--- config.mk ---
export PLATFORM = asap7
export DESIGN_NAME = fll_window_ctrl
export DESIGN_NICKNAME = d
export VERILOG_FILES = /design/src/rtl/fll_window_ctrl.sv
export SDC_FILE = /design/constraint.sdc
export NUM_CORES = 1
export LEC_CHECK = 0
export ABC_AREA = 1
export BUFFER_PORTS_ARGS = -buffer_cell BUFx2_ASAP7_75t_R
export CAP_MARGIN = 10
export CORE_UTILIZATION = 32
export CORNER = BC
export CTS_BUF_LIST = BUFx16f_ASAP7_75t_R
export DETAILED_ROUTE_END_ITERATION = 10
export SLEW_MARGIN = 25
export SYNTH_ARGS = -nofsm -noshare
export SYNTH_HDL_FRONTEND = slang
export SYNTH_SLANG_ARGS = --single-unit
--- constraint.sdc ---
# times in ps, capacitances in fF
create_clock -name WB_CLK -period 540 [get_ports WB_CLK]
set_clock_uncertainty 10 [all_clocks]
set_input_delay 27 -clock WB_CLK [delete_from_list [all_inputs] [get_ports WB_CLK]]
set_output_delay 27 -clock WB_CLK [all_outputs]
set_load 0.5 [all_outputs]
--- src/rtl/fll_window_ctrl.sv ---
`default_nettype none
// ============================================================================
// Module   : fll_window_ctrl
// Purpose  : FLL measurement-window sequencer. Counts local edges per N master
//            edges and raises sticky speedup/slowdown interrupts with lock
//            detection, clear handshake and post-correction holdoff.
// Revision : 1.0
// ============================================================================
module fll_window_ctrl #(
  parameter int CNT_W    = 16,
  parameter int LOCK_CNT = 4
) (
  input  logic             WB_CLK,
  input  logic             WB_RST,
  input  logic             enable_i,
  input  logic [CNT_W-1:0] window_len_i,
  input  logic [7:0]       deadband_i,
  input  logic [CNT_W-1:0] holdoff_i,
  input  logic             master_edge_i,
  input  logic             local_edge_i,
  input  logic             int_clr_i,
  output logic             Interrupt_speedup_o,
  output logic             Interrupt_slowdown_o,
  output logic [CNT_W:0]   err_o,
  output logic             err_valid_o,
  output logic             locked_o,
  output logic [2:0]       state_o
);

  localparam int c_LK_W = $clog2(LOCK_CNT + 1);
  localparam logic [CNT_W-1:0]  c_ONE  = CNT_W'(1);
  localparam logic [c_LK_W-1:0] c_LOCK = c_LK_W'(LOCK_CNT);

  typedef enum logic [2:0] {
    S_IDLE     = 3'd0,
    S_MEASURE  = 3'd1,
    S_EVAL     = 3'd2,
    S_WAIT_CLR = 3'd3,
    S_HOLDOFF  = 3'd4
  } state_t;

  state_t             r_state;
  state_t             w_next;
  logic [CNT_W-1:0]   r_m_cnt;
  logic [CNT_W-1:0]   r_l_cnt;
  logic [CNT_W-1:0]   r_ho_cnt;
  logic [CNT_W-1:0]   r_sh_len;
  logic [CNT_W-1:0]   r_sh_ho;
  logic [7:0]         r_sh_db;
  logic [CNT_W:0]     r_err;
  logic               r_err_valid;
  logic               r_slow;
  logic               r_speed;
  logic [c_LK_W-1:0]  r_lock_cnt;

  logic [CNT_W-1:0]   w_len_eff;
  logic [CNT_W-1:0]   w_len_m1;
  logic [CNT_W-1:0]   w_l_inc;
  logic [CNT_W-1:0]   w_l_final;
  logic               w_close;
  logic [CNT_W:0]     w_err;
  logic [CNT_W:0]     w_db;
  logic [CNT_W:0]     w_neg_db;
  logic               w_over;
  logic               w_under;
  logic               w_enter_meas;

  // A zero window length is treated as a one-edge window.
  assign w_len_eff = (r_sh_len == '0) ? c_ONE : r_sh_len;
  assign w_len_m1  = w_len_eff - c_ONE;
  assign w_l_inc   = (r_l_cnt == '1) ? r_l_cnt : (r_l_cnt + c_ONE);
  assign w_l_final = local_edge_i ? w_l_inc : r_l_cnt;
  assign w_close   = (r_state == S_MEASURE) && master_edge_i && (r_m_cnt == w_len_m1);
  assign w_err     = {1'b0, w_l_final} - {1'b0, w_len_eff};

  assign w_db      = {{(CNT_W + 1 - 8){1'b0}}, r_sh_db};
  assign w_neg_db  = -w_db;
  assign w_over    = $signed(r_err) > $signed(w_db);
  assign w_under   = $signed(r_err) < $signed(w_neg_db);

  always_comb begin
    w_next = r_state;
    if (!enable_i) begin
      w_next = S_IDLE;
    end else begin
      case (r_state)
        S_IDLE:     w_next = S_MEASURE;
        S_MEASURE:  if (w_close) w_next = S_EVAL;
        S_EVAL:     w_next = (w_over || w_under) ? S_WAIT_CLR : S_MEASURE;
        S_WAIT_CLR: if (int_clr_i) w_next = S_HOLDOFF;
        S_HOLDOFF:  if (r_ho_cnt == r_sh_ho) w_next = S_MEASURE;
        default:    w_next = S_IDLE;
      endcase
    end
  end

  assign w_enter_meas = (w_next == S_MEASURE) && (r_state != S_MEASURE);

  always_ff @(posedge WB_CLK) begin
    if (WB_RST) begin
      r_state     <= S_IDLE;
      r_m_cnt     <= '0;
      r_l_cnt     <= '0;
      r_ho_cnt    <= '0;
      r_sh_len    <= '0;
      r_sh_ho     <= '0;
      r_sh_db     <= '0;
      r_err       <= '0;
      r_err_valid <= 1'b0;
      r_slow      <= 1'b0;
      r_speed     <= 1'b0;
      r_lock_cnt  <= '0;
    end else begin
      r_state     <= w_next;
      r_err_valid <= 1'b0;
      if (!enable_i) begin
        r_slow     <= 1'b0;
        r_speed    <= 1'b0;
        r_lock_cnt <= '0;
        r_m_cnt    <= '0;
        r_l_cnt    <= '0;
      end else begin
        case (r_state)
          S_MEASURE: begin
            if (w_close) begin
              r_err       <= w_err;
              r_err_valid <= 1'b1;
            end else begin
              if (master_edge_i) r_m_cnt <= r_m_cnt + c_ONE;
              if (local_edge_i)  r_l_cnt <= w_l_inc;
            end
          end
          S_EVAL: begin
            if (w_over) begin
              r_slow     <= 1'b1;
              r_lock_cnt <= '0;
            end else if (w_under) begin
              r_speed    <= 1'b1;
              r_lock_cnt <= '0;
            end else if (r_lock_cnt != c_LOCK) begin
              r_lock_cnt <= r_lock_cnt + c_LK_W'(1);
            end
          end
          S_WAIT_CLR: begin
            if (int_clr_i) begin
              r_slow   <= 1'b0;
              r_speed  <= 1'b0;
              r_ho_cnt <= '0;
            end
          end
          S_HOLDOFF: r_ho_cnt <= r_ho_cnt + c_ONE;
          default: ;
        endcase
        // Configuration is frozen for the whole window it applies to.
        if (w_enter_meas) begin
          r_sh_len <= window_len_i;
          r_sh_db  <= deadband_i;
          r_sh_ho  <= holdoff_i;
          r_m_cnt  <= '0;
          r_l_cnt  <= '0;
        end
      end
    end
  end

  assign Interrupt_speedup_o  = r_speed;
  assign Interrupt_slowdown_o = r_slow;
  assign err_o                = r_err;
  assign err_valid_o          = r_err_valid;
  assign locked_o             = (r_lock_cnt == c_LOCK);
  assign state_o              = r_state;

endmodule
`default_nettype wire

Word level (Yosys, flattened, before mapping)
Cells that the tools add are included.

Register bits: 114. Input port bits: 46. Logic and storage cells: 80. Output and inout bits: 24.

Equal/unequal tests: 15. Bitwise gates (word level): 3. Add/sub/neg operators: 7. Multiplexer cells: 21. $lt $le $gt $ge: 2. Reduce and logical (&&, ||, !) cells: 20.

Operator list (count): $mux W16 (4); $add A16 B1 Y16 const B (3); $eq A16 B16 Y1 (2); $pmux W16 S2 (1); $mux W3 (7); $gt A17 B9 Y1 (1); $lt A17 B17 Y1 (1); $neg A8 Y17 (1); $sub A16 B16 Y17 (1); $eq A16 B16 Y1 const B (1); $logic_not A16 Y1 (1); $sub A16 B1 Y16 const B (1); $pmux W3 S5 (1); $reduce_and A3 Y1 (4); $ne A2 B2 Y1 const B (4); $eq A3 B1 Y1 const B (2); $eq A3 B2 Y1 const B (2); $eq A3 B3 Y1 const B (2); $reduce_and A2 Y1 (3); $reduce_or A3 Y1 (2); $mux W1 (5); $pmux W1 S2 (2); $reduce_and A4 Y1 (1); $reduce_bool A2 Y1 (2); 10 further kinds (14).

Longest topological paths before layout
Gate-level depths: netlist of run 1.

Depth after elaboration: 11. Mapped depth: 21. Mapped depth without buffers: 20.

Least setup slack after synthesis of run 1
OpenSTA, ideal clock, no wires.

Path kind: reg2reg. Start point: register r_l_cnt[0]. End point: register r_err[14] (netlist: err_o[14]). Arrival time: 378.8 ps. Slack: 135.9 ps. Cell stages (with the launch flop): 22. Buffers on the path: 1. Setup time: 15.3 ps. Required time: 514.7 ps. Clock period less this slack: 404.1 ps. Cells stage by stage: DFFHQNx1 BUFx3 NOR2x1 NAND2x1 NOR2x1 NAND2x1 AND2x2 AOI21x1 NOR2x1 FAx1 INVx1 NAND2x1 NAND2x1 AOI21x1 AOI21x1 OAI21x1 NAND3x1 AOI21x1 OR2x2 FAx1 AO21x1 NOR2x1.

Word-level cells in the longest chain between the ends: 4. Elaborated cells on any way between the ends: 5. Classes of those cells: 2 x add/sub; 1 x eq/ne; 2 x mux.

RTL lines: start: declaration (RTL line 45) `logic [CNT_W-1:0] r_l_cnt;`; start signal: assignment (RTL line 130) `if (local_edge_i) r_l_cnt <= w_l_inc;`; $add A16 B1 Y16 or $eq A16 B16 Y1 (tied branches) (RTL line 71) `assign w_l_inc = (r_l_cnt == '1) ? r_l_cnt : (r_l_cnt + c_ONE);`; $mux W16 (RTL line 71); $mux W16 *; $sub A16 B16 Y17 * (RTL line 74) `assign w_err = {1'b0, w_l_final} - {1'b0, w_len_eff};`; end signal: assignment (RTL line 126) `r_err <= w_err;`; end: declaration (RTL line 50) `logic [CNT_W:0] r_err;`.

Mark *: on every way between the ends. The rest lies on a longest branch, timed or not. A chain may end at the register's enable or synchronous reset.

Final worst setup path of run 1
Start point: register r_sh_len[6]. End point: register r_sh_db[4].

Word-level cells in the longest chain between the ends: 11.

RTL lines: start: declaration (RTL line 47) `logic [CNT_W-1:0] r_sh_len;`; start signal: assignment (RTL line 156) `r_sh_len <= window_len_i;`; $logic_not A16 Y1 (RTL line 69) `assign w_len_eff = (r_sh_len == '0) ? c_ONE : r_sh_len;`; $mux W16 * (RTL line 69); $sub A16 B1 Y16 * (RTL line 70) `assign w_len_m1 = w_len_eff - c_ONE;`; $eq A16 B16 Y1 * (RTL line 73) `assign w_close = (r_state == S_MEASURE) && master_edge_i && (r_m_cnt == w_len_m1);`; $logic_and A1 B1 Y1 * (RTL line 73); $mux W3 * (RTL line 88) `S_MEASURE: if (w_close) w_next = S_EVAL;`; $pmux W3 S5 * (RTL line 86) `case (r_state)`; $mux W3 * (RTL line 83) `if (!enable_i) begin`; $eq A3 B1 Y1 * (RTL line 97) `assign w_enter_meas = (w_next == S_MEASURE) && (r_state != S_MEASURE);`; $logic_and A1 B1 Y1 * (RTL line 97); $reduce_and A2 Y1 (no source line) *; end signal: assignment (RTL line 157) `r_sh_db <= deadband_i;`; end: declaration (RTL line 49) `logic [7:0] r_sh_db;`.

Marked as above.

==> flow_summary.toml, run 1 <==
[run_status]
status = "complete, but fails checks"
violations = "hold timing"

[job]
max-cap-violations = 0

[pwr]
powerDensity_mw_per_mm2 = 7382
peakVddDrop_uv = 3165
internal-power_uw = 825.8
p_comb_share_pct = 22.2
power_frac_seq_pct = 29.0
p_clk_share_pct = 48.8
switchingPower_uw = 343.9
total_leakage_power_uw = 0.1041
switching_share_pct = 29.40
finalPower_uw = 1170

[clock_tree]
cts_tree = "done"
cts-root-buf = "BUFx16f"
clock_latency_ps = 54
clk_path_buf_depth = 2
clkSlewWorstSetupHoldPaths_ps = 9
cts_sinks = 114
h-tree-depth = 4
cts_buffers = 17
ctsResizeCount = 0

[global_route]
overflow = 0
grtUsageTotal_pct = 6.921
grt_pass1_wl_mm = 4.624
grt_max_degree = 43
grt_pass1_vias = 9161

[routing]
dr_total_vias = 9616
dr.first_iter.drc_count = 119
first_pass_iters = 4
wl_per_cell_um = 1.997
drtAntennaViolNets = 0
wl_mm = 2.900
drcViolationCount = 0
viasPerCell = 6.623

[layout]
nets = 1336
final_cell_area_um2 = 158.5
fillers = 2040
layout_commonest_cell = "INVx1"
final_cell_mix = "INVx1 (174), BUFx2 (143), NOR2x1 (141)"
drive_gt1_share_pct = 29.46
antenna_cells = 0
syn2layout_area_growth_pct = 13.94

[synthesis]
synth_seq_cells = 114
syn_area_um2 = 139.1
syn_avg_cell_area_um2 = 0.1197
yosysWarnings = 1
ys_seq_area_share_pct = 23.90
ys_types = 39
syn_inst = 1162
syn-num-nets = 1211

[setup_path]
arrival_ps = 489
required_ps = 572
crit_type = "register to register"
rrSetupSlack_ps = 83
r2r_end = "r_sh_db[4]$_SDFFE_PP0P_"
end_kind = "register"
cp_max_fo = 41
r2r-start = "r_sh_len[6]$_SDFFE_PP0P_"
start_kind = "register"
reg2reg_depth = 17

[floorplanning]
core_area_um2 = 426.6
die_w_um = 22.85
ios = 70
dieArea_um2 = 521.9
fp.dieH_um = 22.85
start_util_pct = 32.60
num_rows = 76

[timing]
worst_slack_ps = 83.35
whs_ps = -0.8944
fin_setup_tns_ps = 0
tightest_slew_ps = 159.6
finalSetupViolations = 0
maxSlewViolCount = 0
maxSlewHeadroom_pct = 50.12
rsz0062_at_grt = "false"
period_share_pct = 84.56
hold_viol = 3
period_minus_slack_ps = 456.6
fmax_mhz = 2190

[placed_design]
place.gp.congestion = 0.5648
port_buffers = 69
post-place-ws_ps = 88.87
dp_hpwl_mm = 2.320
placed_cell_area_um2 = 145.1

[min_path]
hp-class = "primary input to register"
whs_endpoint = "r_sh_db[6]$_SDFFE_PP0P_"
holdPathStages = 4
min-delay-start = "deadband_i[6]"
power by group through the flow:
stage	Sequential, uW	Clock, uW	Combinational [uW]
after floorplan	345	0	228
after global placement	348	0	248
after detailed placement	348	0	250
after CTS	340	574	262
after global routing	339	589	272
final	339	570	260
synthesized netlist by cell type:
master	instances	area share (%)
DFFHQNx1	114	24
XOR2x1	3	0.38
INVx2	1	0.042
AO32x1	1	0.084
AOI221x1	2	0.29
AO31x2	1	0.17
NAND2x1	130	8.2
FAx1	3	0.44
OA22x2	1	0.10
BUFx2	33	1.7
AND3x2	1	0.073
BUFx6f	4	0.42
AND2x2	37	2.3
AO21x1	28	1.8
NAND3x1	55	6.3
NOR2x2	37	3.9
OA211x2	3	0.25
INVx1	175	5.5
OR5x1	3	0.25
BUFx3	6	0.38
AOI22x1	4	0.42
NAND2x2	5	0.52
BUFx12f	3	0.57
MAJx2	5	0.47
AND4x1	12	0.88
OA21x2	25	1.8
OR4x1	6	0.44
AOI211x1	5	0.63
XNOR2x2	27	3.1
BUFx4f	1	0.084
NOR3x1	11	1.3
OR3x1	2	0.13
OAI21x1	95	8.0
AND3x1	24	1.5
AND5x1	2	0.17
XOR2x2	50	5.8
OR2x2	2	0.13
AOI21x1	104	8.7
NOR2x1	141	8.9
cell families after synthesis:
| family | share of synthesized area, % |
|---|---|
| AOI/OAI and AO/OA | 22.24 |
| and+or+nand+nor | 34.97 |
| DFF | 23.90 |
| adders and majority gates | 0.9121 |
| buffers and inverters | 8.723 |
| xor gates and xnor gates | 9.258 |
critical path, stage by stage, from the launching register on:
cell and delay, ps:
DFFHQNx1 56, NAND2x2 16, NOR2x2 14, NAND2x1 8, OAI21x1 49, NOR2x2 31
AND2x2 25, NOR2x1 13, XOR2x2 28, NAND2x1 10, NOR3x1 10, NAND2x1 16
OAI21x1 16, NOR2x2 9, BUFx3 60, NAND3x1 30, AOI21x1 9, BUFx2 15
worst max-delay path by stage:
stage / end / from / depth (start not counted) / slack [ps]
after floorplan: err_o[14]$_SDFFE_PP0P_ / r_l_cnt[0]$_SDFFE_PP0P_ / 21 / 136
after global placement: err_o[14]$_SDFFE_PP0P_ / r_l_cnt[0]$_SDFFE_PP0P_ / 20 / 89
final: r_sh_db[4]$_SDFFE_PP0P_ / r_sh_len[6]$_SDFFE_PP0P_ / 17 / 83
after detailed placement: err_o[14]$_SDFFE_PP0P_ / r_l_cnt[0]$_SDFFE_PP0P_ / 20 / 89
after CTS: r_sh_db[4]$_SDFFE_PP0P_ / r_sh_len[3]$_SDFFE_PP0P_ / 17 / 84
after global routing: r_sh_db[4]$_SDFFE_PP0P_ / r_sh_len[3]$_SDFFE_PP0P_ / 17 / 67
cell type report:
type | instances | area (um2) | area share, %
Clock buffer | 22 | 7.057 | 4.453
Clock inverter | 10 | 0.9185 | 0.5797
Inverter | 176 | 7.727 | 4.877
Multi-Input combinational cell | 825 | 93.72 | 59.15
Sequential cell | 114 | 33.24 | 20.98
Tap cell | 152 | 4.432 | 2.797
Timing Repair Buffer | 153 | 11.36 | 7.168
metrics by stage:
step | utilization [%] | std cells | hold WS, ps
floorplan | - | 1162 | 23.52
global placement | 34.01 | 1346 | 32.05
detailed placement | 34.01 | 1346 | 33.00
CTS | 37.13 | 1451 | 0.7334
global route | 37.14 | 1452 | 0.1842
finish | 37.14 | 1452 | -0.8944
timing repair:
item / CTS / global route
hold buffers: 73 / 1
setup buffers: 0 / 0
endpoints found under the hold margin: 40 / 1
metal layers:
layer	wire length, um	GRT usage, %
M2	1242	16.75
M3	1391	13.49
M4	209	1.926
M5	52	1.472
M6	3	0
M7	0	0
state kept, by name, summed over array words and instances (netlist names):
register              cells
r_sh_db                   8
err_o                    17
r_lock_cnt                3
r_l_cnt                  16
r_sh_ho                  16
Interrupt_slowdown_o      1
state_o                   3
r_sh_len                 16
r_m_cnt                  16
r_ho_cnt                 16
err_valid_o               1
Interrupt_speedup_o       1
(Power assumes the default switching activity.)
==> run 2, diff against run 1 <==
- ABC_AREA: 1 -> 0
- clock period: 540 -> 381 ps (I/O delays scaled with it)
==> run 2 against run 1 <==
  * The flow finishes with violations (setup timing)
  * Global-route usage increased by 0.23 points
  * First-iteration DRC count up 86%
  * Die area shrank 19%
  * Clock power increased by 27%
  * Highest routed layer is now M5
  * Maximum frequency increased by 6.5%
  * Register-to-register slack worse by 130 ps
  * Non-clock buffer count is 93 higher
  * Area after synthesis down 21%
==> flow_summary.toml, run 2 <==
[setup_path]
worstPathCellList = "OR4x1 -> OR2x2 -> OR4x1 -> AO21x2 -> AND2x4 -> FAx1 -> BUFx3 -> MAJx2 -> OA21x2 -> MAJx2 -> AO21x1 -> OA211x2 -> OAI22x1 -> AO211x2 -> NAND2x1 -> FAx1 -> XOR2x2 -> XNOR2x2 -> OA211x2"
crit_type = "register to register"
required_ps = 411
arrival_ps = 458
start_kind = "register"
crit_family = "compound AO/OA/AOI/OAI gates"
reg2reg_depth = 19
cp_max_fo = 4
slowest_delay_ps = 37
crit_buf_inv = 1
end_kind = "register"
cpMaxStageDelayCell = "DFFHQNx1"
worst-path-stages = 19

[routing]
drtAntennaViolNets = 0
first_pass_iters = 4
dr_total_vias = 8385
dr.first_iter.drc_count = 221
drcViolationCount = 0
wl_mm = 2.461
viasPerCell = 6.941
wl_per_cell_um = 2.037

[layout]
final_cell_count_no_fill = 1208
fillers = 1610
largest_reg_flops = 17
regArea_um2 = 33.24
antenna_cells = 0
drive_gt1_share_pct = 52.24
fin_util_pct = 40.24
layout_commonest_cell = "BUFx2"
syn2layout_area_growth_pct = 24.31
multi_input_area_um2 = 69.42
final_cell_mix = "BUFx2 (153), DFFHQNx1 (114), BUFx3 (90)"
nets = 1108

[floorplanning]
fp.dieH_um = 20.52
ios = 70
num_rows = 68
die_w_um = 20.52
start_util_pct = 32.37
core_area_um2 = 339.1
dieArea_um2 = 421.1

[clock_tree]
clock_latency_ps = 49
clkSlewWorstSetupHoldPaths_ps = 8
h-tree-depth = 4
ctsResizeCount = 0
cts_buffers = 17
clk_path_buf_depth = 2
cts_sinks = 114
cts_tree = "done"
cts-root-buf = "BUFx16f"

[placed_design]
dp.cells = 1086
post-place-ws_ps = -58.52
place.gp.congestion = 0.5644
dp_hpwl_mm = 1.863
port_buffers = 69

[synthesis]
syn_inst = 846
syn_avg_cell_area_um2 = 0.1298
ys_types = 49
synth_top_cell_by_area = "DFFHQNx1"
syn-num-nets = 895
async_reset_ff_share_pct = 0
ys.flop_type = "DFFHQNx1"
syn_area_um2 = 109.8
yosysWarnings = 1
synth_seq_cells = 114
synth_common_cells = "DFFHQNx1 (114), OA211x2 (86), NAND2x1 (79)"
synth.most_common_cell = "DFFHQNx1"
yosysTopAreaCellShare_pct = 30.28
ys_top_cells_by_area = "DFFHQNx1 (30%), OA211x2 (9.1%), XNOR2x2 (8.8%)"
ys_seq_area_share_pct = 30.28

[timing]
hold_viol = 0
period_share_pct = 112.5
rsz0062_at_grt = "true"
maxSlewViolCount = 0
finalSetupViolations = 6
fmax_mhz = 2332
fin_setup_tns_ps = -213.3
tightest_slew_ps = 98.42
worst_slack_ps = -47.73
period_minus_slack_ps = 428.7
maxSlewHeadroom_pct = 69.24

[pwr]
powerDensity_mw_per_mm2 = 11160
peakVddDrop_uv = 5323
finalPower_uw = 1523
total_leakage_power_uw = 0.09826

[global_route]
grtUsageTotal_pct = 7.148
grt_max_degree = 62
grt_pass1_vias = 7704
overflow = 0
grt_pass1_wl_mm = 3.908

[min_path]
holdPathStages = 4
hp-class = "primary input to register"

[job]
max-cap-violations = 0

[run_status]
status = "complete, but fails checks"
violations = "setup timing"
## run 2: power breakdown
group	switching (uW)	internal, uW
Clock	236	488
Combinational	136	181
Sequential	11.7	472
## run 2: cell type report
| type | count | area share, % |
|---|---|---|
| Multi-Input combinational cell | 614 | 50.87 |
| Sequential cell | 114 | 24.36 |
| Timing Repair Buffer | 246 | 14.48 |
| Clock buffer | 20 | 4.701 |
| Tap cell | 136 | 2.906 |
| Inverter | 66 | 2.148 |
| Clock inverter | 12 | 0.5342 |
## run 2: cell families after synthesis
family	synth area share, %
adder cells (fa/ha/maj)	1.395
buffers and inverters	6.575
XOR/XNOR	13.64
flip-flops	30.28
AND/OR/NAND/NOR	25.71
AO/OA/AOI/OAI	22.39
## run 2: routing by layer
| layer | GRT usage, % | wire length (um) | vias to the layer above |
|---|---|---|---|
| M1 | - | - | 3406 |
| M2 | 16.87 | 1044 | 4626 |
| M3 | 14.49 | 1221 | 305 |
| M4 | 1.821 | 149 | 48 |
| M5 | 1.433 | 45 | 0 |
| M6 | 0 | 0 | 0 |
| M7 | 0 | 0 | - |
## run 2: stage by stage
stage,hold WS (ps),instance area [um2]
4_1_cts,1.724,136.2
2_1_floorplan,3.784,110.0
5_1_grt,5.763,136.5
3_3_place_gp,22.49,122.7
6_report,5.705,136.5
3_5_place_dp,22.71,122.7
## run 2: worst paths after layout
path,startpoint,endpoint,slack [ps]
max reg2reg,r_l_cnt[10]$_SDFFE_PP0P_,err_o[15]$_SDFFE_PP0P_,-48
min,holdoff_i[10],r_sh_ho[10]$_SDFFE_PP0P_,6
max,r_l_cnt[10]$_SDFFE_PP0P_,err_o[15]$_SDFFE_PP0P_,-48
min reg2reg,r_m_cnt[14]$_SDFFE_PP0P_,r_m_cnt[14]$_SDFFE_PP0P_,31
## run 2: repair_timing
action	4_1_cts	5_1_grt
endpoints found under the setup margin	6	6
hold endpoints to repair	42	0
setup buffers	3	3
hold buffers	84	0
pin swaps	6	7
## run 2: worst min-delay path, stage by stage
cell	delay, ps
BUFx2	11
BUFx2	12
BUFx2	12
OA211x2	21
==> run 3, diff against run 2 <==
- clock period: 381 -> 500 ps (I/O delays scaled with it)
==> run 3 against run 2 <==
  * Critical endpoint is now err_o[9]$_SDFFE_PP0P_
  * Clock power down 29%
  * The flow now finishes without violations
  * Maximum frequency down 9.0%
  * Sequential share of layout area up 1.5 points
  * Largest power group unchanged
  * Cell count down 6.5%
  * Sequential power down 23%
  * Die area unchanged
  * Worst hold slack worse by 2.0 ps
  * Final area down 5.8%
  * Largest cell class unchanged
  * Sequential cell count unchanged
  * Total power down 27%
  * Combinational power down 32%
  * Non-clock buffer count down 79
==> flow_summary.toml, run 3 (synthesis results as in run 2) <==
[clock_tree]
cts_tree = "done"
cts_sinks = 114
cts-root-buf = "BUFx16f"
ctsResizeCount = 0
h-tree-depth = 4
clock_latency_ps = 48
clk_path_buf_depth = 2
post_cts.repair.setup_buffers = 0
cts_buffers = 17
clkSlewWorstSetupHoldPaths_ps = 9

[routing]
dr.first_iter.drc_count = 179
drtAntennaViolNets = 0
wl_per_cell_um = 2.099
viasPerCell = 7.132
first_pass_iters = 3
wl_mm = 2.370
dr_total_vias = 8052
drcViolationCount = 0

[layout]
fin_util_pct = 37.92
layout_commonest_cell = "BUFx2"
final_cell_count_no_fill = 1129
antenna_cells = 0
final_cell_mix = "BUFx2 (150), DFFHQNx1 (114), OA211x2 (86)"
drive_gt1_share_pct = 48.34
syn2layout_area_growth_pct = 17.13
nets = 1029
largest_reg_flops = 17
fillers = 1603

[job]
max-cap-violations = 0

[floorplanning]
fp.dieH_um = 20.52
start_util_pct = 32.37
num_rows = 68
die_w_um = 20.52
dieArea_um2 = 421.1
core_area_um2 = 339.1
ios = 70

[timing]
maxSlewViolCount = 0
worst_slack_ps = 28.72
fin_setup_tns_ps = 0
whs_ps = 3.683
tightest_slew_ps = 106.3
period_minus_slack_ps = 471.3
rsz0062_at_grt = "false"
fmax_mhz = 2122
hold_viol = 0
period_share_pct = 94.26
finalSetupViolations = 0
maxSlewHeadroom_pct = 66.78

[setup_path]
worstPathCellList = "OR4x1 -> OR2x2 -> OR4x1 -> AO21x1 -> AND2x2 -> FAx1 -> INVx1 -> FAx1 -> AO221x1 -> OA21x2 -> AO22x1 -> AO31x2 -> AO22x1 -> AO21x1 -> AND2x2 -> MAJx2 -> XNOR2x2 -> OA211x2"
cpMaxStageDelayCell = "DFFHQNx1"
cp-startpoint = "r_l_cnt[9]$_SDFFE_PP0P_"
required_ps = 530
cp_max_fo = 4
end_kind = "register"
arrival_ps = 501
r2r-start = "r_l_cnt[9]$_SDFFE_PP0P_"
crit_type = "register to register"
start_kind = "register"
slowest_delay_ps = 46

[global_route]
grt_max_degree = 63
grt_pass1_wl_mm = 3.742
grtUsageTotal_pct = 6.824
overflow = 0
grt_pass1_vias = 7397

[placed_design]
place.gp.congestion = 0.5456
post-place-ws_ps = 29.21
dp_hpwl_mm = 1.752
dp.cells = 1016
port_buffers = 69

[pwr]
peakVddDrop_uv = 4596
powerDensity_mw_per_mm2 = 8591
total_leakage_power_uw = 0.08827

[min_path]
min-delay-start = "holdoff_i[3]"
hp-class = "primary input to register"

[run_status]
status = "complete, no violations"
run 3: worst max-delay path, delay by kind of cell (launching register included):
family | cells | cell delay, ps
AOI/OAI and AO/OA | 8 | 171
buffers and inverters | 1 | 15
DFF | 1 | 46
adders and majority gates | 3 | 74
xor gates and xnor gates | 1 | 24
and+or+nand+nor | 5 | 122
run 3: final timing paths:
kind,depth (start not counted),slack (ps),end
setup / recovery,18,29,err_o[9]$_SDFFE_PP0P_
hold / removal,3,4,r_sh_ho[3]$_SDFFE_PP0P_
setup reg to reg,18,29,err_o[9]$_SDFFE_PP0P_
hold reg to reg,1,31,r_m_cnt[14]$_SDFFE_PP0P_
run 3: cell type report:
class	instances	area, um2	share of cell area, %
clock buffer	18	5.774	4.490
clock inverter	14	0.8748	0.6803
inverter	66	2.931	2.279
multi-input combinational	614	69.31	53.91
sequential	114	33.24	25.85
tap	136	3.966	3.084
timing repair buffer	167	12.48	9.706
run 3: layer usage:
| layer | GRT usage, % | part of all wire [%] | routed length (um) | up-vias |
|---|---|---|---|---|
| M4 | 1.967 | 5.7 | 136 | 58 |
| M5 | 1.841 | 2.6 | 61 | 2 |
| M7 | 0 | 0 | 0 | - |
| M6 | 0 | 0 | 0 | 0 |
| M3 | 13.46 | 49 | 1161 | 311 |
| M2 | 15.92 | 43 | 1010 | 4434 |
| M1 | - | - | - | 3247 |
run 3: timing repair:
action                                  in CTS  in global routing
endpoints found under the setup margin       0                  0
endpoints found under the hold margin       41                  0
hold buffers                                81                  0
run 3: per-stage QoR:
step	total power, uW	instance area [um2]
6_report	1105	128.6
4_1_cts	1111	128.6
3_5_place_dp	582.3	116.0
5_1_grt	1132	128.6
2_1_floorplan	560.8	109.8
3_3_place_gp	582.4	116.0
run 3: power by group:
| part | internal [uW] | switching (uW) | total [uW] |
|---|---|---|---|
| Sequential | 360 | 13.9 | 373 |
| Clock | 337 | 179 | 516 |
| Combinational | 122 | 93.4 | 215 |
| Total | 818 | 286 | 1100 |
